`src/rtl/pipe_if_stage.sv`:
```
// rtl/pipe_if_stage.sv - instruction-fetch stage with req/ack imem port and IF/ID register
// Holds the PC, fetches one word per request, applies ID redirects/stalls, inserts bubbles.
module pipe_if_stage #(
   parameter logic [31:0] RESET_PC = 32'h0000_0000
) (
   input  logic        clk,
   input  logic        rst,
   input  logic        stall,
   input  logic [2:0]  pcsource,
   input  logic [31:0] bpc,
   input  logic [31:0] rpc,
   input  logic [31:0] jpc,
   output logic        imem_req,
   output logic [31:0] imem_addr,
   input  logic        imem_ack,
   input  logic [31:0] imem_rdata,
   output logic [31:0] pc,
   output logic [31:0] Dpc4,
   output logic [31:0] Dinst,
   output logic        Dvalid
);

   typedef enum logic [1:0] {S_IDLE, S_REQ, S_HOLD, S_DROP} state_t;

   state_t      state_q, state_d;
   logic [31:0] pc_q, pc_d;
   logic [31:0] tgt_q, tgt_d;
   logic [31:0] ibuf_q, ibuf_d;
   logic [31:0] dinst_q, dinst_d;
   logic [31:0] dpc4_q, dpc4_d;
   logic        dvalid_q, dvalid_d;

   logic        redirect;
   logic [31:0] target;
   logic [31:0] pc_plus4;
   logic        unused_pcsource;

   assign unused_pcsource = pcsource[2];
   assign pc_plus4 = pc_q + 32'd4;
   assign redirect = (pcsource[1:0] != 2'b00) && !stall;

   always_comb begin
      target = pc_plus4;
      case (pcsource[1:0])
         2'b01:   target = bpc;
         2'b10:   target = rpc;
         2'b11:   target = jpc;
         default: target = pc_plus4;
      endcase
   end

   always_comb begin
      state_d  = state_q;
      pc_d     = pc_q;
      tgt_d    = tgt_q;
      ibuf_d   = ibuf_q;
      dinst_d  = dinst_q;
      dpc4_d   = dpc4_q;
      dvalid_d = dvalid_q;
      case (state_q)
         S_IDLE: begin
            state_d = S_REQ;
            if (!stall) begin
               dinst_d  = 32'd0;
               dvalid_d = 1'b0;
            end
         end
         S_REQ: begin
            if (stall) begin
               // Request cannot be aborted; park the word until ID releases the stall.
               if (imem_ack) begin
                  ibuf_d  = imem_rdata;
                  state_d = S_HOLD;
               end
            end else if (imem_ack) begin
               if (redirect) begin
                  dinst_d  = 32'd0;
                  dvalid_d = 1'b0;
                  pc_d     = target;
               end else begin
                  dinst_d  = imem_rdata;
                  dvalid_d = 1'b1;
                  dpc4_d   = pc_plus4;
                  pc_d     = pc_plus4;
               end
            end else begin
               dinst_d  = 32'd0;
               dvalid_d = 1'b0;
               if (redirect) begin
                  tgt_d   = target;
                  state_d = S_DROP;
               end
            end
         end
         S_HOLD: begin
            if (!stall) begin
               state_d = S_REQ;
               if (redirect) begin
                  dinst_d  = 32'd0;
                  dvalid_d = 1'b0;
                  pc_d     = target;
               end else begin
                  dinst_d  = ibuf_q;
                  dvalid_d = 1'b1;
                  dpc4_d   = pc_plus4;
                  pc_d     = pc_plus4;
               end
            end
         end
         S_DROP: begin
            if (!stall) begin
               dinst_d  = 32'd0;
               dvalid_d = 1'b0;
            end
            if (redirect) begin
               tgt_d = target;
            end
            // A redirect in the ack cycle is newer than the stored target.
            if (imem_ack) begin
               pc_d    = redirect ? target : tgt_q;
               state_d = S_REQ;
            end
         end
         default: state_d = S_IDLE;
      endcase
   end

   always_ff @(posedge clk) begin
      if (rst) begin
         state_q  <= S_IDLE;
         pc_q     <= RESET_PC;
         tgt_q    <= 32'd0;
         ibuf_q   <= 32'd0;
         dinst_q  <= 32'd0;
         dpc4_q   <= 32'd0;
         dvalid_q <= 1'b0;
      end else begin
         state_q  <= state_d;
         pc_q     <= pc_d;
         tgt_q    <= tgt_d;
         ibuf_q   <= ibuf_d;
         dinst_q  <= dinst_d;
         dpc4_q   <= dpc4_d;
         dvalid_q <= dvalid_d;
      end
   end

   assign imem_req  = (state_q == S_REQ) || (state_q == S_DROP);
   assign imem_addr = pc_q;
   assign pc        = pc_q;
   assign Dinst     = dinst_q;
   assign Dpc4      = dpc4_q;
   assign Dvalid    = dvalid_q;

endmodule

```
`config.mk`:
```
export PLATFORM = ihp-sg13g2
export DESIGN_NAME = pipe_if_stage
export DESIGN_NICKNAME = d
export VERILOG_FILES = /design/src/rtl/pipe_if_stage.sv
export SDC_FILE = /design/constraint.sdc
export NUM_CORES = 1
export LEC_CHECK = 0
export BUFFER_PORTS_ARGS = -buffer_cell sg13g2_buf_2
export CORE_ASPECT_RATIO = 0.7
export CORE_MARGIN = 25
export CORE_UTILIZATION = 45
export DETAILED_ROUTE_END_ITERATION = 8
export PLACE_DENSITY_LB_ADDON = 0.25
export SKIP_CTS_REPAIR_TIMING = 1
export SKIP_LAST_GASP = 1
export SLEW_MARGIN = 5
export SYNTH_ARGS = -nofsm -noshare
export SYNTH_HDL_FRONTEND = slang
export SYNTH_SLANG_ARGS = --single-unit
```
`constraint.sdc`:
```
create_clock -name clk -period 2.3 [get_ports clk]
set_clock_uncertainty 0.2 [all_clocks]
set_input_delay 0.345 -clock clk [delete_from_list [all_inputs] [get_ports clk]]
set_output_delay 0.345 -clock clk [all_outputs]
set_load 0.05 [all_outputs]
```
==> results.sh <==
export IMPL_yosysMostFrequentCell="dfrbpq_1"
export IMPL_leakage_nw=1020
export IMPL_hold_viol=0
export IMPL_gr_total_overflow=0
export IMPL_timing_fmax_mhz=501
export IMPL_netlist_area_mm2=0.0168
export IMPL_cts_tree="built"
export IMPL_synthFlopType="dfrbpq_1"
export IMPL_cts_buffers=49
export IMPL_cts_root_buf="buf_8"
export IMPL_die_y_um=211
export IMPL_cts_path_max_buffers=3
export IMPL_ys_ff_latch=163
export IMPL_wl_metal2_mm=21.1
export IMPL_clk_latency_ps=370
export IMPL_initial_core_util_pct=45.9
export IMPL_setup_worst_path_class="flop to flop"
export IMPL_diodes=0
export IMPL_netlist_instances=1073
export IMPL_fin_crit_sh_pct=86.7
export IMPL_postSynthAreaPerCell_um2=15.6
export IMPL_layout_drive_gt1_share_pct=20.8
export IMPL_cts_htree_levels=5
export IMPL_dr_pass1_iters=5
export IMPL_io_pins=265
export IMPL_worst_slew_pin_slew_ps=414
export IMPL_worst_hold_path_type="input port to flop"
export IMPL_metal3_length_mm=24.0
export IMPL_grt_pass1_vias=9482
export IMPL_yosys_warnings=1
export IMPL_drcViolationCount=0
export IMPL_grt_pass1_wl_mm=67.4
export IMPL_rsz0062_at_grt="false"
export IMPL_synth_top_cell_area_share_pct=47.7
export IMPL_setup_tns_ps=0
export IMPL_area_delta_synth_final_pct=33.0
export IMPL_fin_util_pct=61.1
export IMPL_synth_seq_area_share_pct=47.7
export IMPL_taps=0
export IMPL_gr_usage_all_layers_pct=9.90
export IMPL_fin_nets=1712
export IMPL_post_drt_wl_per_cell_um=29.1
export IMPL_drv_fanout=1
export IMPL_irDropWorstVdd_uv=6850
export IMPL_p_total_mw=8.01
export IMPL_clk_pin_slew_ps=30
export IMPL_synth_area_top_cells="dfrbpq_1 (48%), nor2_1 (5.9%), a221oi_1 (5.5%)"
export IMPL_dp_slack_ps=284
export IMPL_die_w_um=281
export IMPL_path_max_fanout=8
export IMPL_finalMaxSlewViolations=0
export IMPL_row_count=42
export IMPL_synth_top_cell_by_area="dfrbpq_1"
export IMPL_finalSetupViolations=0
export IMPL_die_area_mm2=0.0593
export IMPL_n_fill_cell=1944
export IMPL_first_iter_violations=539
export IMPL_vias=9012
export IMPL_wl_mm=45.9
export IMPL_setup_ws_ps=305
export IMPL_metal4WireLength_um=791
export IMPL_viasPerCell=5.71
export IMPL_maxCapViolCount=0
export IMPL_cts_sinks=163
export IMPL_startpoint_type="flop"
export IMPL_antenna_found_initial=0
export IMPL_synthDistinctLibCells=32
export IMPL_max_slew_margin_pct=83.5
export IMPL_yosys_top_cells_count="dfrbpq_1 (163), nor2_1 (136), buf_1 (123), nand2_1 (94), a21oi_1 (75)"
export IMPL_core_mm2=0.0365
export IMPL_routed_top_layer="Metal5"
export IMPL_violations="max-fanout violations"
export IMPL_grt_max_degree=17
export IMPL_io_buffers=263
export IMPL_status="finished with violations"
export IMPL_gp_congestion=0.601
export IMPL_timing_final_crit_period_ps=1990
export IMPL_power_density_mw_per_mm2=359
export IMPL_critPathArrivalTime_ps=2020
export IMPL_cp_required_ps=2330
export IMPL_drt_antenna_violating_nets=0
export IMPL_hpwl_mm=37.6
export IMPL_endpoint_kind="flop"
[worst max-delay path: stages, from the launching register on]
cell,delay [ps]
dfrbpq_1,300
nand4_1,260
nor4_2,300
buf_4,200
buf_1,180
buf_1,130
a21o_1,110
a221oi_1,70
a21oi_1,100
[per-stage QoR]
stage,hold slack [ps],instance area [um2],instances
detailed placement,88.3,20200,1493
global placement,87.7,20200,1493
finish,32.3,22300,1578
CTS,-72.8,21700,1545
floorplan,78.1,17900,1235
global route,38.5,22300,1578
[layout make-up]
type	count	area (um2)	area share (%)
Sequential cell	163	7990	35.8
Multi-Input combinational cell	738	7480	33.5
Timing Repair Buffer	438	3990	17.9
Clock buffer	49	1500	6.75
Tie cell	163	1180	5.31
Inverter	24	131	0.586
Clock inverter	3	16.3	0.0733
[cell families after synthesis]
logic type	count (synthesis)	share of synthesized area, %
XOR/XNOR	21	1.82
AND/OR/NAND/NOR	414	21.0
flip-flops	163	47.7
multiplexers	43	4.66
other	1	0.0433
AO/OA/AOI/OAI	260	17.1
buffers and inverters	171	7.70
[placed cells by master, fill, tap and decap left out, types with 27 or more instances in the layout]
cell type      instances
and2_1                27
a21oi_1               75
a221oi_1              63
o21ai_1               47
mux2_1                43
a22oi_1               57
inv_1                 27
dfrbpq_1             163
nor3_1                66
tiehi                163
nand2_1               94
buf_8                 33
nor2_1               136
dlygate4sd3_1         33
buf_1                130
buf_2                272
[worst paths after layout]
path                                      end  slack (ps)  depth (start not counted)    startpoint
worst max register to register  imem_addr[19]         310                          8  imem_addr[3]
worst max-delay path            imem_addr[19]         310                          8  imem_addr[3]
worst min register to register       Dpc4[31]          90                          2      Dpc4[31]
worst min-delay path                 Dinst[8]          30                          3         stall
[metal layers]
layer / vias up / global-route usage (%)
Metal1: 4764 / -
Metal2: 4088 / 20.4
Metal3: 154 / 19.1
Metal4: 6 / 0.0864
Metal5: - / 0
[state kept, by name, summed over array words and instances (netlist names)]
signal / cells
Dinst: 32
Dpc4: 32
ibuf_q: 32
imem_addr: 32
tgt_q: 32
state_q: 2
Dvalid: 1
[report_power, final]
part	total, mW	internal (mW)	switching [mW]
Sequential	4.06	3.99	0.0726
Clock	3.02	2.06	0.954
Combinational	0.933	0.327	0.606
Total	8.01	6.38	1.63
(Power assumes the default switching activity.)
